The PDK used here is IHP SG13G2 with a modified .lib file: the timing, capacitance and power values were changed, while the .lef, .gds and wire RC files are unchanged. All results below are for the modified .lib, and differ from what the original PDK gives.

### src/rtl/datapath_pkg.sv
// rtl/datapath_pkg.sv - shared state encoding and default sizing for the datapath loader
package datapath_pkg;

    localparam int DEF_DATA_W     = 32;
    localparam int DEF_REG_DEPTH  = 32;
    localparam int DEF_RAM_DEPTH  = 32;
    localparam int DEF_RUN_CYCLES = 75;

    typedef logic [2:0] state_t;

    localparam state_t ST_IDLE     = 3'd0;
    localparam state_t ST_LOAD_RF  = 3'd1;
    localparam state_t ST_LOAD_RAM = 3'd2;
    localparam state_t ST_RUN      = 3'd3;
    localparam state_t ST_DONE     = 3'd4;

endpackage

### src/rtl/datapath_loader_run_timer.sv
// rtl/datapath_loader_run_timer.sv - saturating RUN cycle counter with terminal-count flag
module datapath_loader_run_timer #(
    parameter int RUN_CYCLES = 75,
    parameter int CW         = $clog2(RUN_CYCLES + 1)
) (
    input  logic          clk,
    input  logic          reset,
    input  logic          clr,
    input  logic          en,
    output logic [CW-1:0] count,
    output logic          tc
);

    localparam logic [CW-1:0] TERM = CW'(RUN_CYCLES);

    // Holds at TERM so the DONE state reports the exact run length.
    always_ff @(posedge clk or negedge reset) begin
        if (!reset) begin
            count <= '0;
        end else if (clr) begin
            count <= '0;
        end else if (en && (count != TERM)) begin
            count <= count + 1'b1;
        end
    end

    assign tc = (count == TERM);

endmodule

### src/rtl/datapath_loader.sv
// rtl/datapath_loader.sv - image preload and fixed-length run sequencer for the MIPS datapath; optional DATAPATH_LOADER_CHECKSUM_EN
module datapath_loader
    import datapath_pkg::*;
#(
    parameter int DATA_W     = DEF_DATA_W,
    parameter int REG_DEPTH  = DEF_REG_DEPTH,
    parameter int RAM_DEPTH  = DEF_RAM_DEPTH,
    parameter int RUN_CYCLES = DEF_RUN_CYCLES
) (
    input  logic                                   clk,
    input  logic                                   reset,
    input  logic                                   start,
    output logic                                   src_rd,
    output logic [$clog2(REG_DEPTH+RAM_DEPTH)-1:0] src_addr,
    input  logic [DATA_W-1:0]                      src_data,
    input  logic                                   src_valid,
    output logic                                   rf_we,
    output logic [$clog2(REG_DEPTH)-1:0]           rf_addr,
    output logic [DATA_W-1:0]                      rf_wdata,
    output logic                                   ram_we,
    output logic [$clog2(RAM_DEPTH)-1:0]           ram_addr,
    output logic [DATA_W-1:0]                      ram_wdata,
    output logic                                   dp_reset,
    output logic                                   busy,
    output logic                                   done,
`ifdef DATAPATH_LOADER_CHECKSUM_EN
    output logic [DATA_W-1:0]                      load_csum,
    input  logic [DATA_W-1:0]                      exp_csum,
    output logic                                   csum_err,
`endif
    output logic [$clog2(RUN_CYCLES+1)-1:0]        cycle_count
);

    localparam int SRC_AW = $clog2(REG_DEPTH + RAM_DEPTH);
    localparam int RF_AW  = $clog2(REG_DEPTH);
    localparam int RAM_AW = $clog2(RAM_DEPTH);
    localparam int CW     = $clog2(RUN_CYCLES + 1);

    localparam logic [SRC_AW-1:0] LAST_RF  = SRC_AW'(REG_DEPTH - 1);
    localparam logic [SRC_AW-1:0] LAST_IDX = SRC_AW'(REG_DEPTH + RAM_DEPTH - 1);
    localparam logic [SRC_AW-1:0] RAM_BASE = SRC_AW'(REG_DEPTH);

    state_t state;
    logic   take;
    logic   start_ok;
    logic   run_tc;
    logic   csum_ok;

    assign take     = src_rd && src_valid;
    assign start_ok = start && ((state == ST_IDLE) || (state == ST_DONE));

`ifdef DATAPATH_LOADER_CHECKSUM_EN
    logic [DATA_W-1:0] csum_next;

    assign csum_next = load_csum ^ src_data;
    assign csum_ok   = (csum_next == exp_csum);

    always_ff @(posedge clk or negedge reset) begin
        if (!reset) begin
            load_csum <= '0;
            csum_err  <= 1'b0;
        end else if (start_ok) begin
            load_csum <= '0;
            csum_err  <= 1'b0;
        end else if (take) begin
            load_csum <= csum_next;
            if ((state == ST_LOAD_RAM) && (src_addr == LAST_IDX) && !csum_ok) begin
                csum_err <= 1'b1;
            end
        end
    end
`else
    assign csum_ok = 1'b1;
`endif

    datapath_loader_run_timer #(
        .RUN_CYCLES (RUN_CYCLES),
        .CW         (CW)
    ) u_run_timer (
        .clk   (clk),
        .reset (reset),
        .clr   (start_ok),
        .en    (state == ST_RUN),
        .count (cycle_count),
        .tc    (run_tc)
    );

    always_ff @(posedge clk or negedge reset) begin
        if (!reset) begin
            state     <= ST_IDLE;
            src_rd    <= 1'b0;
            src_addr  <= '0;
            rf_we     <= 1'b0;
            rf_addr   <= '0;
            rf_wdata  <= '0;
            ram_we    <= 1'b0;
            ram_addr  <= '0;
            ram_wdata <= '0;
            dp_reset  <= 1'b1;
            busy      <= 1'b0;
            done      <= 1'b0;
        end else begin
            rf_we  <= 1'b0;
            ram_we <= 1'b0;
            case (state)
                ST_IDLE, ST_DONE: begin
                    if (start) begin
                        state    <= ST_LOAD_RF;
                        src_rd   <= 1'b1;
                        src_addr <= '0;
                        dp_reset <= 1'b1;
                        busy     <= 1'b1;
                        done     <= 1'b0;
                    end
                end
                ST_LOAD_RF: begin
                    if (take) begin
                        rf_we    <= 1'b1;
                        rf_addr  <= RF_AW'(src_addr);
                        rf_wdata <= src_data;
                        src_addr <= src_addr + 1'b1;
                        if (src_addr == LAST_RF) begin
                            state <= ST_LOAD_RAM;
                        end
                    end
                end
                ST_LOAD_RAM: begin
                    if (take) begin
                        ram_we    <= 1'b1;
                        ram_addr  <= RAM_AW'(src_addr - RAM_BASE);
                        ram_wdata <= src_data;
                        src_addr  <= src_addr + 1'b1;
                        if (src_addr == LAST_IDX) begin
                            src_rd <= 1'b0;
                            // A bad image never releases the datapath.
                            if (csum_ok) begin
                                state <= ST_RUN;
                            end else begin
                                state <= ST_DONE;
                                busy  <= 1'b0;
                                done  <= 1'b1;
                            end
                        end
                    end
                end
                ST_RUN: begin
                    if (run_tc) begin
                        state    <= ST_DONE;
                        dp_reset <= 1'b1;
                        busy     <= 1'b0;
                        done     <= 1'b1;
                    end else begin
                        dp_reset <= 1'b0;
                    end
                end
                default: begin
                    state <= ST_IDLE;
                end
            endcase
        end
    end

endmodule

### config.mk
export PLATFORM = ihp-sg13g2
export DESIGN_NAME = datapath_loader
export DESIGN_NICKNAME = d
export VERILOG_FILES = /design/src/rtl/datapath_pkg.sv /design/src/rtl/datapath_loader_run_timer.sv /design/src/rtl/datapath_loader.sv
export SDC_FILE = /design/constraint.sdc
export NUM_CORES = 1
export LEC_CHECK = 0
export CAP_MARGIN = 20
export CORE_ASPECT_RATIO = 1.5
export CORE_MARGIN = 24
export CORE_UTILIZATION = 65
export CTS_BUF_LIST = sg13g2_buf_8
export DETAILED_ROUTE_END_ITERATION = 8
export DONT_BUFFER_PORTS = 1
export LIB_FILES = /design/modified/sg13g2_stdcell_typ_1p20V_25C.lib
export PLACE_DENSITY = 0.86
export REMOVE_ABC_BUFFERS = 1
export SETUP_SLACK_MARGIN = 0.5
export SLEW_MARGIN = 10
export SYNTH_ARGS = -nofsm -noshare
export SYNTH_HDL_FRONTEND = slang
export SYNTH_SLANG_ARGS = --single-unit
### constraint.sdc
create_clock -name clk -period 1.46 [get_ports clk]
set_input_delay 0.146 -clock clk [delete_from_list [all_inputs] [get_ports clk]]
set_output_delay 0.146 -clock clk [all_outputs]
set_load 0.1 [all_outputs]
### ihp-sg13g2_excerpts/config.mk
# Excerpt of ihp-sg13g2/config.mk
# The design's config.mk overrides what is set with ?=.
export DONT_USE_CELLS += \
sg13g2_lgcp_1 \
sg13g2_sighold \
sg13g2_slgcp_1 \
sg13g2_dfrbp_2
export IO_PLACER_V ?= Metal2
export IO_PLACER_H ?= Metal3
export MIN_ROUTING_LAYER    ?= Metal2
export MAX_ROUTING_LAYER    ?= Metal5
### ihp-sg13g2_excerpts/tech.lef
# Excerpt of ihp-sg13g2/lef/sg13g2_tech.lef
LAYER Metal1
  TYPE ROUTING ;
  DIRECTION HORIZONTAL ;
  PITCH 0.42 ;
  WIDTH 0.16 ;
END Metal1
LAYER Metal2
  TYPE ROUTING ;
  DIRECTION VERTICAL ;
  PITCH 0.48 ;
  WIDTH 0.20 ;
END Metal2
LAYER Metal3
  TYPE ROUTING ;
  DIRECTION HORIZONTAL ;
  PITCH 0.42 ;
  WIDTH 0.20 ;
END Metal3
LAYER Metal4
  TYPE ROUTING ;
  DIRECTION VERTICAL ;
  PITCH 0.48 ;
  WIDTH 0.20 ;
END Metal4
LAYER Metal5
  TYPE ROUTING ;
  DIRECTION HORIZONTAL ;
  PITCH 0.42 ;
  WIDTH 0.20 ;
END Metal5
# Excerpt of ihp-sg13g2/lef/sg13g2_stdcell.lef
SITE CoreSite
  CLASS CORE ;
  SIZE 0.48 BY 3.78 ;
END CoreSite
### ihp-sg13g2_excerpts/setRC.tcl
# Excerpt of ihp-sg13g2/setRC.tcl
# Resistance in kohm and capacitance in pF, per um of wire. Final timing uses extracted values instead.
set_layer_rc -layer Metal2 -resistance 2.53519E-03 -capacitance 1.69121E-04
set_layer_rc -layer Metal3 -resistance 1.54329E-03 -capacitance 1.82832E-04
set_layer_rc -layer Metal4 -resistance 6.31424E-04 -capacitance 1.66454E-04
set_layer_rc -layer Metal5 -resistance 6.84051E-04 -capacitance 8.57431E-05
set_wire_rc -signal -resistance 2.07259E-03 -capacitance 1.73072E-04
set_wire_rc -clock -resistance 2.48603E-03 -capacitance 1.44812E-04
### ihp-sg13g2_excerpts/modified/cells.lib
/* modified .lib: these are not the original PDK's values */
/* An excerpt, not the whole library; the values are the modified ones that the flow read. It holds,
   for a selection of cell families, the type with the most instances after synthesis of the first
   run. It also covers part of the worst setup path after layout of the first run. Some of that
   path's arcs have their delay table, with only the index points near the path's slews and loads.
   Of an arc's conditions, only those that set its delay on the path are kept. Further tables are
   examples, with their first few index points only. Other cells, attributes and tables are omitted.
   */
/* /design/modified/sg13g2_stdcell_typ_1p20V_25C.lib (modified) */
library (sg13g2_stdcell_typ_1p20V_25C) {
  delay_model : table_lookup;
  capacitive_load_unit (1,pf);
  leakage_power_unit : "1pW";
  time_unit : "1ns";
  voltage_unit : "1V";
  nom_voltage : 1.2;
  power_lut_template (POWER_7x7ds1) {
    variable_1 : input_transition_time;
    variable_2 : total_output_net_capacitance;
  }
  lu_table_template (TIMING_DELAY_7x7ds1) {
    variable_1 : input_net_transition;
    variable_2 : total_output_net_capacitance;
  }
  power_lut_template (passive_POWER_7x1ds1) {
    variable_1 : input_transition_time;
  }
  cell (sg13g2_a21oi_1) {
    area : 9.072;
    cell_leakage_power : 58.3833;
    pin (Y) {
      direction : "output";
      function : "!((A1*A2)+B1)";
      timing () {
        related_pin : "A1";
        timing_sense : negative_unate;
        timing_type : combinational;
        cell_rise (TIMING_DELAY_7x7ds1) {
          index_1 ("0.0186, 0.0966, 0.174");
          index_2 ("0.001, 0.0234");
          values ( \
            "0.0398737, 0.151898", \
            "0.0617506, 0.179488", \
            "0.0737261, 0.202684" \
          );
        }
      }
    }
    pin (A1) {
      direction : "input";
      capacitance : 0.00268239;
    }
    pin (A2) {
      direction : "input";
      capacitance : 0.00271405;
    }
    pin (B1) {
      direction : "input";
      capacitance : 0.00256168;
    }
  }
  cell (sg13g2_and2_1) {
    area : 9.072;
    cell_leakage_power : 88.0704;
    pin (X) {
      direction : "output";
      function : "(A*B)";
      timing () {
        related_pin : "A";
        timing_sense : positive_unate;
        timing_type : combinational;
        cell_rise (TIMING_DELAY_7x7ds1) {
          index_1 ("0.0186, 0.0966");
          index_2 ("0.001, 0.0234");
          values ( \
            "0.0457453, 0.0932066", \
            "0.0679562, 0.116089" \
          );
        }
      }
    }
    pin (A) {
      direction : "input";
      capacitance : 0.00289852;
    }
    pin (B) {
      direction : "input";
      capacitance : 0.00289118;
    }
  }
  cell (sg13g2_buf_1) {
    area : 7.2576;
    pin (X) {
      direction : "output";
      function : "A";
      timing () {
        related_pin : "A";
        timing_sense : positive_unate;
        timing_type : combinational;
        cell_rise (TIMING_DELAY_7x7ds1) {
          index_1 ("0.0186, 0.0966, 0.174");
          index_2 ("0.001, 0.0234, 0.039, 0.0648, 0.108");
          values ( \
            "0.0367787, 0.0853331, 0.117579, 0.170806, 0.259717", \
            "0.061401, 0.110429, 0.142727, 0.195871, 0.284918", \
            "0.0768031, 0.126376, 0.158614, 0.211846, 0.300774" \
          );
        }
      }
    }
    pin (A) {
      direction : "input";
      capacitance : 0.00264817;
    }
  }
  cell (sg13g2_buf_2) {
    area : 9.072;
    pin (X) {
      direction : "output";
      function : "A";
      timing () {
        related_pin : "A";
        timing_sense : positive_unate;
        timing_type : combinational;
        cell_fall (TIMING_DELAY_7x7ds1) {
          index_1 ("0.0186, 0.0966");
          index_2 ("0.001, 0.0468");
          values ( \
            "0.0451753, 0.0907003", \
            "0.0720232, 0.11851" \
          );
        }
      }
    }
    pin (A) {
      direction : "input";
      capacitance : 0.00306453;
    }
  }
  cell (sg13g2_buf_8) {
    area : 23.5872;
    cell_leakage_power : 346.345;
    pin (X) {
      direction : "output";
      function : "A";
    }
    pin (A) {
      direction : "input";
      capacitance : 0.010022;
    }
  }
  cell (sg13g2_dfrbpq_1) {
    area : 48.9888;
    cell_leakage_power : 439.044;
    pin (Q) {
      direction : "output";
      function : "IQ";
      timing () {
        related_pin : "CLK";
        timing_sense : non_unate;
        timing_type : rising_edge;
        cell_fall (TIMING_DELAY_7x7ds1) {
          index_1 ("0.0186, 0.0966");
          index_2 ("0.001, 0.0234, 0.039");
          values ( \
            "0.101828, 0.138018, 0.160862", \
            "0.12665, 0.162923, 0.185858" \
          );
        }
      }
    }
    pin (CLK) {
      direction : "input";
      capacitance : 0.00326822;
      internal_power () {
        rise_power (passive_POWER_7x1ds1) {
          index_1 ("0.0186, 0.0966, 0.174");
          values ( \
            "0.0107154, 0.0103407, 0.0103663" \
          );
        }
      }
    }
    pin (D) {
      direction : "input";
      capacitance : 0.00167515;
    }
    pin (RESET_B) {
      direction : "input";
      capacitance : 0.00600226;
    }
    ff (IQ,IQN) {
      clear : "RESET_B'";
      clocked_on : "CLK";
      next_state : "D";
    }
  }
  cell (sg13g2_inv_1) {
    area : 5.4432;
    cell_leakage_power : 28.3514;
    pin (Y) {
      direction : "output";
      function : "!(A)";
      timing () {
        related_pin : "A";
        timing_sense : negative_unate;
        timing_type : combinational;
        cell_rise (TIMING_DELAY_7x7ds1) {
          index_1 ("0.0186, 0.0966");
          index_2 ("0.001, 0.0234, 0.039");
          values ( \
            "0.0150122, 0.0619747, 0.09354", \
            "0.0290784, 0.0929867, 0.12581" \
          );
        }
      }
    }
    pin (A) {
      direction : "input";
      capacitance : 0.00378503;
    }
  }
  cell (sg13g2_mux2_1) {
    area : 18.144;
    cell_leakage_power : 167.511;
    pin (X) {
      direction : "output";
      function : "(!S*A0)+(S*A1)";
      timing () {
        related_pin : "S";
        timing_sense : negative_unate;
        timing_type : combinational;
        when : "(A0 * !A1)";
        cell_fall (TIMING_DELAY_7x7ds1) {
          index_1 ("0.0966, 0.174");
          index_2 ("0.001, 0.0234, 0.039");
          values ( \
            "0.132434, 0.183258, 0.211169", \
            "0.148815, 0.199548, 0.227574" \
          );
        }
      }
      internal_power () {
        related_pin : "S";
        rise_power (POWER_7x7ds1) {
          index_1 ("0.0186, 0.0966");
          index_2 ("0.001, 0.0234, 0.039");
          values ( \
            "0.00862293, 0.0089845, 0.00901063", \
            "0.00853616, 0.00887939, 0.00893487" \
          );
        }
      }
    }
    pin (A0) {
      direction : "input";
      capacitance : 0.00266933;
    }
    pin (A1) {
      direction : "input";
      capacitance : 0.00276923;
    }
    pin (S) {
      direction : "input";
      capacitance : 0.0048483;
    }
  }
  cell (sg13g2_nand2_1) {
    area : 7.2576;
    cell_leakage_power : 58.4968;
    pin (Y) {
      direction : "output";
      function : "!(A*B)";
    }
    pin (A) {
      direction : "input";
      capacitance : 0.00288593;
    }
    pin (B) {
      direction : "input";
      capacitance : 0.00297812;
    }
  }
  cell (sg13g2_nand3b_1) {
    area : 12.7008;
    pin (Y) {
      direction : "output";
      function : "!(!A_N*B*C)";
      timing () {
        related_pin : "A_N";
        timing_sense : positive_unate;
        timing_type : combinational;
        cell_fall (TIMING_DELAY_7x7ds1) {
          index_1 ("0.0186, 0.0966");
          index_2 ("0.001, 0.0234");
          values ( \
            "0.0723407, 0.203354", \
            "0.102324, 0.233355" \
          );
        }
      }
    }
    pin (A_N) {
      direction : "input";
      capacitance : 0.00222256;
    }
    pin (B) {
      direction : "input";
      capacitance : 0.00297309;
    }
    pin (C) {
      direction : "input";
      capacitance : 0.00298984;
    }
  }
  cell (sg13g2_nor2_1) {
    area : 7.2576;
    cell_leakage_power : 37.3156;
    pin (Y) {
      direction : "output";
      function : "!(A+B)";
    }
    pin (A) {
      direction : "input";
      capacitance : 0.00386166;
    }
    pin (B) {
      direction : "input";
      capacitance : 0.00370721;
    }
  }
  cell (sg13g2_nor3_2) {
    area : 16.3296;
    pin (Y) {
      direction : "output";
      function : "!(A+B+C)";
      timing () {
        related_pin : "A";
        timing_sense : negative_unate;
        timing_type : combinational;
        cell_rise (TIMING_DELAY_7x7ds1) {
          index_1 ("0.0186, 0.0966");
          index_2 ("0.001, 0.0468");
          values ( \
            "0.0544599, 0.21412", \
            "0.0740145, 0.235459" \
          );
        }
      }
    }
    pin (A) {
      direction : "input";
      capacitance : 0.00731481;
    }
    pin (B) {
      direction : "input";
      capacitance : 0.00730479;
    }
    pin (C) {
      direction : "input";
      capacitance : 0.00707625;
    }
  }
  cell (sg13g2_o21ai_1) {
    area : 9.072;
    cell_leakage_power : 70.9184;
    pin (Y) {
      direction : "output";
      function : "!((A1+A2)*B1)";
      timing () {
        related_pin : "A1";
        timing_sense : negative_unate;
        timing_type : combinational;
        cell_rise (TIMING_DELAY_7x7ds1) {
          index_1 ("0.0186, 0.0966");
          index_2 ("0.001, 0.0234");
          values ( \
            "0.0601573, 0.201264", \
            "0.0858135, 0.230429" \
          );
        }
      }
      internal_power () {
        related_pin : "B1";
        rise_power (POWER_7x7ds1) {
          index_1 ("0.0186, 0.0966");
          index_2 ("0.001, 0.0234");
          values ( \
            "0.00191602, 0.00249704", \
            "0.0017425, 0.00223001" \
          );
        }
      }
    }
    pin (A1) {
      direction : "input";
      capacitance : 0.00313554;
    }
    pin (A2) {
      direction : "input";
      capacitance : 0.00310676;
    }
    pin (B1) {
      direction : "input";
      capacitance : 0.00298496;
    }
  }
  cell (sg13g2_or4_1) {
    area : 14.5152;
    cell_leakage_power : 57.0901;
    pin (X) {
      direction : "output";
      function : "(A+B+C+D)";
      timing () {
        related_pin : "A";
        timing_sense : positive_unate;
        timing_type : combinational;
        cell_rise (TIMING_DELAY_7x7ds1) {
          index_1 ("0.0186, 0.0966");
          index_2 ("0.001, 0.0234");
          values ( \
            "0.0533645, 0.108381", \
            "0.0873977, 0.142293" \
          );
        }
      }
    }
    pin (A) {
      direction : "input";
      capacitance : 0.00320893;
    }
    pin (B) {
      direction : "input";
      capacitance : 0.00309647;
    }
    pin (C) {
      direction : "input";
      capacitance : 0.00305584;
    }
    pin (D) {
      direction : "input";
      capacitance : 0.00295404;
    }
  }
  cell (sg13g2_xnor2_1) {
    area : 14.5152;
    cell_leakage_power : 120.756;
    pin (Y) {
      direction : "output";
      function : "!(A^B)";
      timing () {
        related_pin : "A";
        timing_sense : non_unate;
        timing_type : combinational;
        cell_rise (TIMING_DELAY_7x7ds1) {
          index_1 ("0.0186, 0.0966, 0.174");
          index_2 ("0.001, 0.0234");
          values ( \
            "0.0391652, 0.134219", \
            "0.0589952, 0.15738", \
            "0.071314, 0.177384" \
          );
        }
      }
    }
    pin (A) {
      direction : "input";
      capacitance : 0.00505961;
    }
    pin (B) {
      direction : "input";
      capacitance : 0.00457948;
    }
  }
}
# results with the modified .lib
-- Cells and area after synthesis of the first run, for the excerpt's cell types
- instances and area (library cell ; count ; total area (um^2)):
    dfrbpq_1 ; 96 ; 4702.9
    mux2_1 ; 79 ; 1433.4
    o21ai_1 ; 11 ; 99.8
    inv_1 ; 11 ; 59.9
    nand2_1 ; 10 ; 72.6
    nor2_1 ; 9 ; 65.3
    a21oi_1 ; 6 ; 54.4
    xnor2_1 ; 5 ; 72.6
    buf_8 ; 4 ; 94.3
    nand3b_1 ; 3 ; 38.1
    and2_1 ; 3 ; 27.2
    buf_2 ; 3 ; 27.2
    buf_1 ; 3 ; 21.8
    nor3_2 ; 2 ; 32.7
    or4_1 ; 1 ; 14.5
    other types (12) ; 34 ; 361.0
    all cells ; 280 ; 7177.7

-- Cell delays on the worst setup path of the routed design of the first run
Loads are pin plus wire capacitance. Wire resistance can move a delay away from a plain table lookup.
- path kind: reg2reg
- clock arrival at the launching flip-flop: 0.1661 ns
- arc by arc (library cell ; timing arc ; edge in and out ; input wire delay (ns) ; input slew (ns) ; load (pF) ; cell delay (ns) ; arrival at the output (ns)):
    dfrbpq_1 ; CLK->Q ; rise->fall ; 0.0000 ; 0.0225 ; 0.0096 ; 0.1169 ; 0.2830
    nand3b_1 ; A_N->Y ; fall->fall ; 0.0002 ; 0.0251 ; 0.0081 ; 0.1164 ; 0.3995
    buf_2 ; A->X ; fall->fall ; 0.0000 ; 0.0864 ; 0.0202 ; 0.0878 ; 0.4874
    nor3_2 ; A->Y ; fall->rise ; 0.0003 ; 0.0328 ; 0.0083 ; 0.0834 ; 0.5712
    buf_1 ; A->X ; rise->rise ; 0.0000 ; 0.0738 ; 0.0191 ; 0.0934 ; 0.6646
    buf_1 ; A->X ; rise->rise ; 0.0004 ; 0.0634 ; 0.0541 ; 0.1627 ; 0.8276
    mux2_1 ; S->X ; rise->fall ; 0.0002 ; 0.1664 ; 0.0064 ; 0.1595 ; 0.9874
- arrival: 0.9874 ns
- data required time: 1.5475 ns
- setup slack: 0.5601 ns

# results with the modified .lib
==> impl_results.md, run 1 <==
* Status: complete, but fails checks
* Failing checks: fanout limit
* Largest net degree at the start of global routing at 97
* First-pass GRT wire length at 20.2 mm
* Simple-gate share of the synthesized area at 0.0710
* Largest family of logic cells by synthesized area: multiplexers
* Slew HR at 0.845
* Max-Cap Viols at 0
* Critical path data required time at 1550 ps
* Worst vdd ir at 0.0133 V
* Minimum clock period at 900 ps
* Post-synth cell types at 27
* DR pass1 iterations at 4
* Chip height at 177 um
* Drt via density at 7.15
* Gr usage total at 0.0805
* YS warnings at 1
* Clock slew at reported path FFs at 20 ps
* CORE AREA at 10700 sq um
* Fin util at 0.723
* Max-fanout violation count at 1
* Tap cells at 0
* TritonCTS clock tree: built
* Most frequent cells in the layout: 95 x dfrbpq_1, 79 x mux2_1, 25 x buf_1, 17 x buf_8
* Share of layout cells above drive strength 1 at 0.0997
* Final Max Slew Viols at 0
* CTS Buf Count at 17
* Crit-path most repeated cell: buf_1
* Root Buffer: buf_8
* Die Wd at 134 um
* IO Port Bufs at 0
* Worst path max stage delay at 160 ps
* Crit-path cells: nand3b_1 > buf_2 > nor3_2 > buf_1 > buf_1 > mux2_1
* Register area at 4700 sq um
* Worst setup SP type: flop
* Synth Register Bits at 96
* Initial antenna violation count at 0
* Htree depth at 4
* Clock Skews at 1.87 ps
* Hold-fix buffers at CTS at 0
* Vias in the first global route at 2437
* Fin. Hold Viols at 0
* Metal4 wire len at 361 um
* Multi-input gate area at 2250 sq um
* ANT cells at 0
* DIE AREA at 23600 sq um
* Worst Path Max Fanout at 8
* Arr. time, crit path at 990 ps
* DR WL/cell at 42.2 um
* Post-route ant nets at 0
* Placer Congestion at 0.567
* Row cnt at 33
* Initial detailed-routing violation count at 123
* Slowest stage cell, crit path: buf_1
* Least-Margin Pin Slew at 389 ps
* Post-synthesis compound-gate area fraction at 0.0316
* Placed insts at 294
* WL Metal3 at 5.48 mm
* Commonest non-fill, non-tap cell in the layout: dfrbpq_1
* Post-synthesis sequential area ratio at 0.655
* Post-synthesis cell count at 280
* XOR/XNOR Fraction of Synth Area at 0.0101
* Syn_area_per_cell at 25.6 sq um
* Residual DRC count at 0
* # setup viols final at 0
* Unrepaired setup endpoints after global routing: true
* Final period util at 0.616
* Post-route insts no fill at 321
* Kind of critical path: flop to flop
* Hold Crit Class: primary input to asynchronous set/reset pin
* Fill count at 400
* Post-Synthesis Cell Area at 7180 sq um
* Hpwl dp at 10.5 mm
* Worst skew pair latency at 170 ps
* Vias post-DR at 2294
* Gr ovfl total at 0
* Syn-to-layout area delta at 7.41%
* Metal2 WL at 7.69 mm
* # nets final at 359
* CTS max path bufs at 2
* Leakage at 137 nW
* PD cells at 1410 nW/um^2
* Mux contribution to synthesized area at 0.200
* Final WL at 13.5 mm
* Io pins at 129
* Initial cell density of the core at 0.673
* F_max at 1110 MHz
* CTS sink cnt at 96
* Worst setup EP type: flop
==> path summary, 6_finish.rpt <==
| path | from | endpoint | slack (ps) | cells after the start |
|---|---|---|---|---|
| setup reg to reg | state[2]$_DFFE_PN0P_ | rf_wdata[28]$_DFFE_PN0P_ | 560 | 6 |
| setup / recovery | state[2]$_DFFE_PN0P_ | rf_wdata[28]$_DFFE_PN0P_ | 560 | 6 |
| max in group asynchronous | reset | rf_wdata[29]$_DFFE_PN0P_ | 1360 | 0 |
| hold / removal | reset | ram_wdata[17]$_DFFE_PN0P_ | 50 | 0 |
| hold reg to reg | dp_reset$_DFFE_PN1P_ | dp_reset$_DFFE_PN1P_ | 230 | 2 |
| min in group clk | src_data[21] | ram_wdata[21]$_DFFE_PN0P_ | 70 | 1 |
==> Yosys cell counts (all sizes together) <==
| master | count | area share |
|---|---|---|
| nor2b | 3 | 0.0038 |
| dfrbpq | 96 | 0.66 |
| nand2b | 2 | 0.0025 |
| nand3b | 3 | 0.0053 |
| nand3 | 5 | 0.0063 |
| and4 | 1 | 0.0020 |
| and2 | 3 | 0.0038 |
| or3 | 1 | 0.0018 |
| mux2 | 79 | 0.20 |
| nor4 | 4 | 0.0061 |
| nor3 | 7 | 0.011 |
| o21ai | 11 | 0.014 |
| a21oi | 6 | 0.0076 |
| inv | 11 | 0.0083 |
| a22oi | 2 | 0.0030 |
| buf | 12 | 0.024 |
| a21o | 4 | 0.0071 |
| or2 | 1 | 0.0013 |
| nor2 | 9 | 0.0091 |
| nand2 | 10 | 0.010 |
| xnor2 | 5 | 0.010 |
| nand4 | 4 | 0.0061 |
| or4 | 1 | 0.0020 |
==> kinds of logic (layout without fill, tap and decap cells) <==
group           Yosys count  after routing
simple gates             54             54
flops                    96             96
compound gates           23             23
xor+xnor                  5              5
buf+inv                  23             64
mux                      79             79
==> state kept, by name (all words and copies together), names as in the netlist <==
register	cells
ram_we	1
ram_addr	5
ram_wdata	32
rf_wdata	32
state	3
busy	1
rf_addr	5
done	1
dp_reset	1
u_run_timer.count	7
rf_we	1
src_addr	6
src_rd	1
==> layer usage <==
layer | GRT usage | vias up | part of all wire
Metal4 | 0.000781 | 0 | 0.027
Metal5 | 0 | - | 0
Metal3 | 0.111 | 64 | 0.40
Metal1 | - | 1153 | -
Metal2 | 0.223 | 1077 | 0.57
==> power by group <==
| part | internal, mW | switching (mW) |
|---|---|---|
| Combinational | 0.788 | 1.12 |
| Sequential | 4.54 | 2.56 |
| Clock | 1.21 | 0.663 |
==> area by class of cell <==
type / instances / share of cell area
inverter: 11 / 0.00777
clock buffer: 17 / 0.0520
timing repair buffer: 36 / 0.0386
sequential: 96 / 0.610
multi-input combinational: 161 / 0.291
==> what timing repair did <==
item                       4_1_cts  5_1_grt
setup buffers                    9        1
resized for setup                2        4
pin swaps                        4        1
setup endpoints to repair       82       18
hold endpoints to repair         0        0
==> worst max-delay path: cells and delay by family, from the launching register on <==
family	cells	cell delay [ps]
DFF	1	120
buffers and inverters	3	340
muxes	1	160
and+or+nand+nor	2	200
==> per-stage QoR <==
step	total power, mW	setup TNS [ps]	instance area [sq um]	setup slack (ps)	hold WS (ps)
floorplan	8.45	-12720	7010	-170	199
global placement	8.93	0	7200	224	219
detailed placement	9.00	0	7200	166	224
CTS	10.9	0	7690	511	53.0
global route	11.2	0	7710	500	48.6
finish	10.9	0	7710	560	52.9
No activity file was read; power rests on OpenSTA's default activity.
==> inputs of run 2 (changes only) <==
CORE_UTILIZATION = 62   (was 65)
PLACE_DENSITY = 0.83   (was 0.86)
clock period = 0.9 ns   (was 1.46 ns; I/O delays follow)
# results with the modified .lib
==> run 2 against run 1 <==
- the run now fails in 4_1_cts
- area after synthesis did not move
- synthesized cell count did not move
==> impl_results.md, run 2 <==
* Syn_area_per_cell at 25.6 sq um
* Stage reached: 4_1_cts
* Placement-stage cell area at 7870 sq um
* Hold-fix buffers at CTS at 0
* Post-Synthesis Cell Area at 7180 sq um
* Post-synthesis sequential area ratio at 0.655
* Pre-CTS setup slack at 37.5 ps
* Synth Register Bits at 96
* Initial cell density of the core at 0.636
* CTS sink cnt at 96
* Post-CTS sizing at 468
* IO Port Bufs at 0
* Placer Congestion at 0.546
* Most common cell in the netlist: dfrbpq_1
* Synth top cells by count: 96 x dfrbpq_1, 79 x mux2_1, 11 x inv_1, 11 x o21ai_1, 10 x nand2_1
* Largest cells by area after synthesis: dfrbpq_1 66%, mux2_1 20%, o21ai_1 1.4%
* Top_reg_cell synth: dfrbpq_1
* CTS Buf Count at 17
* Error: [ERROR DPL-0038] Utilization greater than 100%, impossible to legalize
* Row cnt at 34
* Io pins at 129
* Htree depth at 4
* Status: stopped before the end
* Hpwl dp at 11.6 mm
* Root Buffer: buf_8
* CTS max path bufs at 2
* Cell taking the most area after synthesis: dfrbpq_1
* Die Wd at 136 um
* Post-CTS Setup Bufs at 71
* Chip height at 180 um
* Post-synthesis cell count at 280
* Post-synth cell types at 27
* Share of the synthesized area in the top cell type at 0.655
* YS warnings at 1
run 2: cell counts after synthesis:
No cell type changed its count.
run 2: logic make-up after synthesis:
logic type | after synthesis | synth area share
compound gates | 23 | 0.0316
simple gates | 54 | 0.0710
flops | 96 | 0.655
buf+inv | 23 | 0.0324
xor+xnor | 5 | 0.0101
mux | 79 | 0.200
run 2: stage by stage:
stage	util	setup TNS [ps]	hold WS [ps]	std cells
3_5_place_dp	0.697	0	184	382
3_3_place_gp	0.697	0	184	382
2_1_floorplan	-	-56470	154	268
==> inputs of run 3 (changes only) <==
CORE_ASPECT_RATIO = default   (was 1.5)
CORE_UTILIZATION = 40   (was 62)
CTS_BUF_LIST = default   (was sg13g2_buf_8)
PLACE_DENSITY = default   (was 0.83)
PLACE_DENSITY_LB_ADDON = 0.15   (was default)
SETUP_SLACK_MARGIN = default   (was 0.5)
# results with the modified .lib
==> run 3 against run 2 <==
- the flow now finishes, with violations (hold timing, fanout limit)
==> impl_results.md, run 3 (synthesis gave the netlist of run 1 again) <==
* CORE AREA at 17200 sq um
* Vias in the first global route at 2826
* Largest net degree at the start of global routing at 97
* Drt via density at 5.92
* Most frequent cells in the layout: 96 x dfrbpq_1, 91 x buf_1, 79 x mux2_1, 35 x dlygate4sd3_1, 19 x buf_2
* Hold Crit Class: primary input to asynchronous set/reset pin
* CTS sink cnt at 96
* Failing checks: hold timing, fanout limit
* Io pins at 129
* Largest regs: ram_wdata: 32 flops, rf_wdata: 32 flops, u_run_timer.count: 7 flops
* Leakage at 296 nW
* Residual DRC count at 0
* Sw Share at 0.395
* Row cnt at 34
* Worst skew pair latency at 260 ps
* Syn-to-layout area delta at 23.0%
* Clock slew at reported path FFs at 30 ps
* Clock Skews at 9.62 ps
* Crit path launch: src_rd$_DFFE_PN0P_
* Combinational Power Share at 0.399
* Tap cells at 0
* Initial cell density of the core at 0.417
* Arr. time, crit path at 1030 ps
* Slew HR at 0.760
* Gr usage total at 0.0593
* # setup viols final at 0
* Setup crit end: rf_wdata[10]$_DFFE_PN0P_
* Crit-path cells: nand3b_1 > buf_1 > nor3_2 > buf_2 > buf_2 > mux2_1
* Clock Power Share at 0.166
* Slowest stage cell, crit path: mux2_1
* Hpwl dp at 10.9 mm
* Worst hold margin at -74.7 ps
* Kind of critical path: flop to flop
* Unrepaired setup endpoints after global routing: true
* Reg2Reg Capture Point: rf_wdata[10]$_DFFE_PN0P_
* DR pass1 iterations at 4
* Crit-path most repeated cell: buf_2
* Minimum clock period at 845 ps
* Final period util at 0.939
* # nets final at 469
* Fin. Hold Viols at 48
* Commonest non-fill, non-tap cell in the layout: dfrbpq_1
* DR WL/cell at 34.2 um
* Die Wd at 182 um
* TritonCTS clock tree: built
* Cell-internal power at 11.1 mW
* Root Buffer: buf_4
* Max-fanout violation count at 3
* R2R depth at 6
* First-pass GRT wire length at 21.7 mm
* Vias post-DR at 2550
* Psw at 7.22 mW
* Final Max Slew Viols at 0
* Worst reg-to-reg setup slack at 50 ps
* Worst Path Max Fanout at 8
* Worst r2r src: src_rd$_DFFE_PN0P_
* Share of layout cells above drive strength 1 at 0.0905
* Least-Margin Pin Slew at 601 ps
* PnR Total Power at 18.3 mW
* Max-Cap Viols at 0
* DIE AREA at 33100 sq um
* ANT cells at 0
* Worst vdd ir at 0.0183 V
* Final WL at 14.8 mm
* Sequential fraction of design power at 0.435
* Post-CTS Setup Bufs at 0
* CTS Buf Count at 17
* Worst setup EP type: flop
* Critical path data required time at 1080 ps
* F_max at 1180 MHz
* Chip height at 182 um
* Initial detailed-routing violation count at 95
* Status: complete, but fails checks
* CTS max path bufs at 2
* Initial antenna violation count at 0
* IO Port Bufs at 0
* PD cells at 2070 nW/um^2
* Post-route ant nets at 0
* Worst path max stage delay at 140 ps
* Post-CTS sizing at 0
* Gr ovfl total at 0
* Placer Congestion at 0.548
* Htree depth at 4
* Worst setup SP type: flop
## run 3: worst min-delay path by stage
stage | depth (start not counted) | slack [ps] | end
2_1_floorplan | 0 | 150 | busy$_DFFE_PN0P_
3_3_place_gp | 1 | 180 | ram_wdata[1]$_DFFE_PN0P_
3_5_place_dp | 1 | 180 | rf_wdata[28]$_DFFE_PN0P_
4_1_cts | 0 | -70 | busy$_DFFE_PN0P_
5_1_grt | 0 | 10 | rf_addr[0]$_DFFE_PN0P_
6_report | 0 | -70 | rf_addr[0]$_DFFE_PN0P_
## run 3: power by group through the flow
stage,Clock (mW),Sequential (mW),Combinational [mW]
final,3.04,7.95,7.28
after global routing,3.27,8.08,7.62
after CTS,3.12,7.96,7.32
after detailed placement,0,8.00,7.17
after global placement,0,7.98,7.17
after floorplan,0,12.1,1.63
## run 3: area by class of cell
| class | count | area [sq um] |
|---|---|---|
| inverter | 11 | 59.9 |
| timing repair buffer | 146 | 1430 |
| sequential | 96 | 4700 |
| multi-input combinational | 161 | 2240 |
| fill | 917 | 8390 |
| clock buffer | 17 | 392 |
## run 3: per-stage QoR
step | instances | setup WS [ps] | cell area (sq um) | TNS [ps] | util
global placement | 379 | 57.5 | 7860 | 0 | 0.457
detailed placement | 379 | 40.8 | 7860 | 0 | 0.457
floorplan | 268 | -730 | 7010 | -56470 | -
global route | 431 | -1.02 | 8830 | -3.27 | 0.513
CTS | 429 | 26.2 | 8790 | 0 | 0.511
finish | 431 | 54.6 | 8830 | 0 | 0.513
## run 3: metal layers
metal | part of all wire | GRT usage | wire length (um)
Metal3 | 0.48 | 0.103 | 7080
Metal2 | 0.52 | 0.137 | 7660
Metal5 | 0 | 0 | 0
Metal4 | 0.0012 | 0 | 17
## run 3: timing repair
item	4_1_cts	5_1_grt
hold buffers	33	2
endpoints found under the setup margin	0	4
hold endpoints to repair	123	26
## run 3: critical path: cells and delay by family, from the launching register on
kind                   cells  cell delay, ps
muxes                      1             140
and+or+nand+nor            2             170
DFF                        1             130
buffers and inverters      3             330
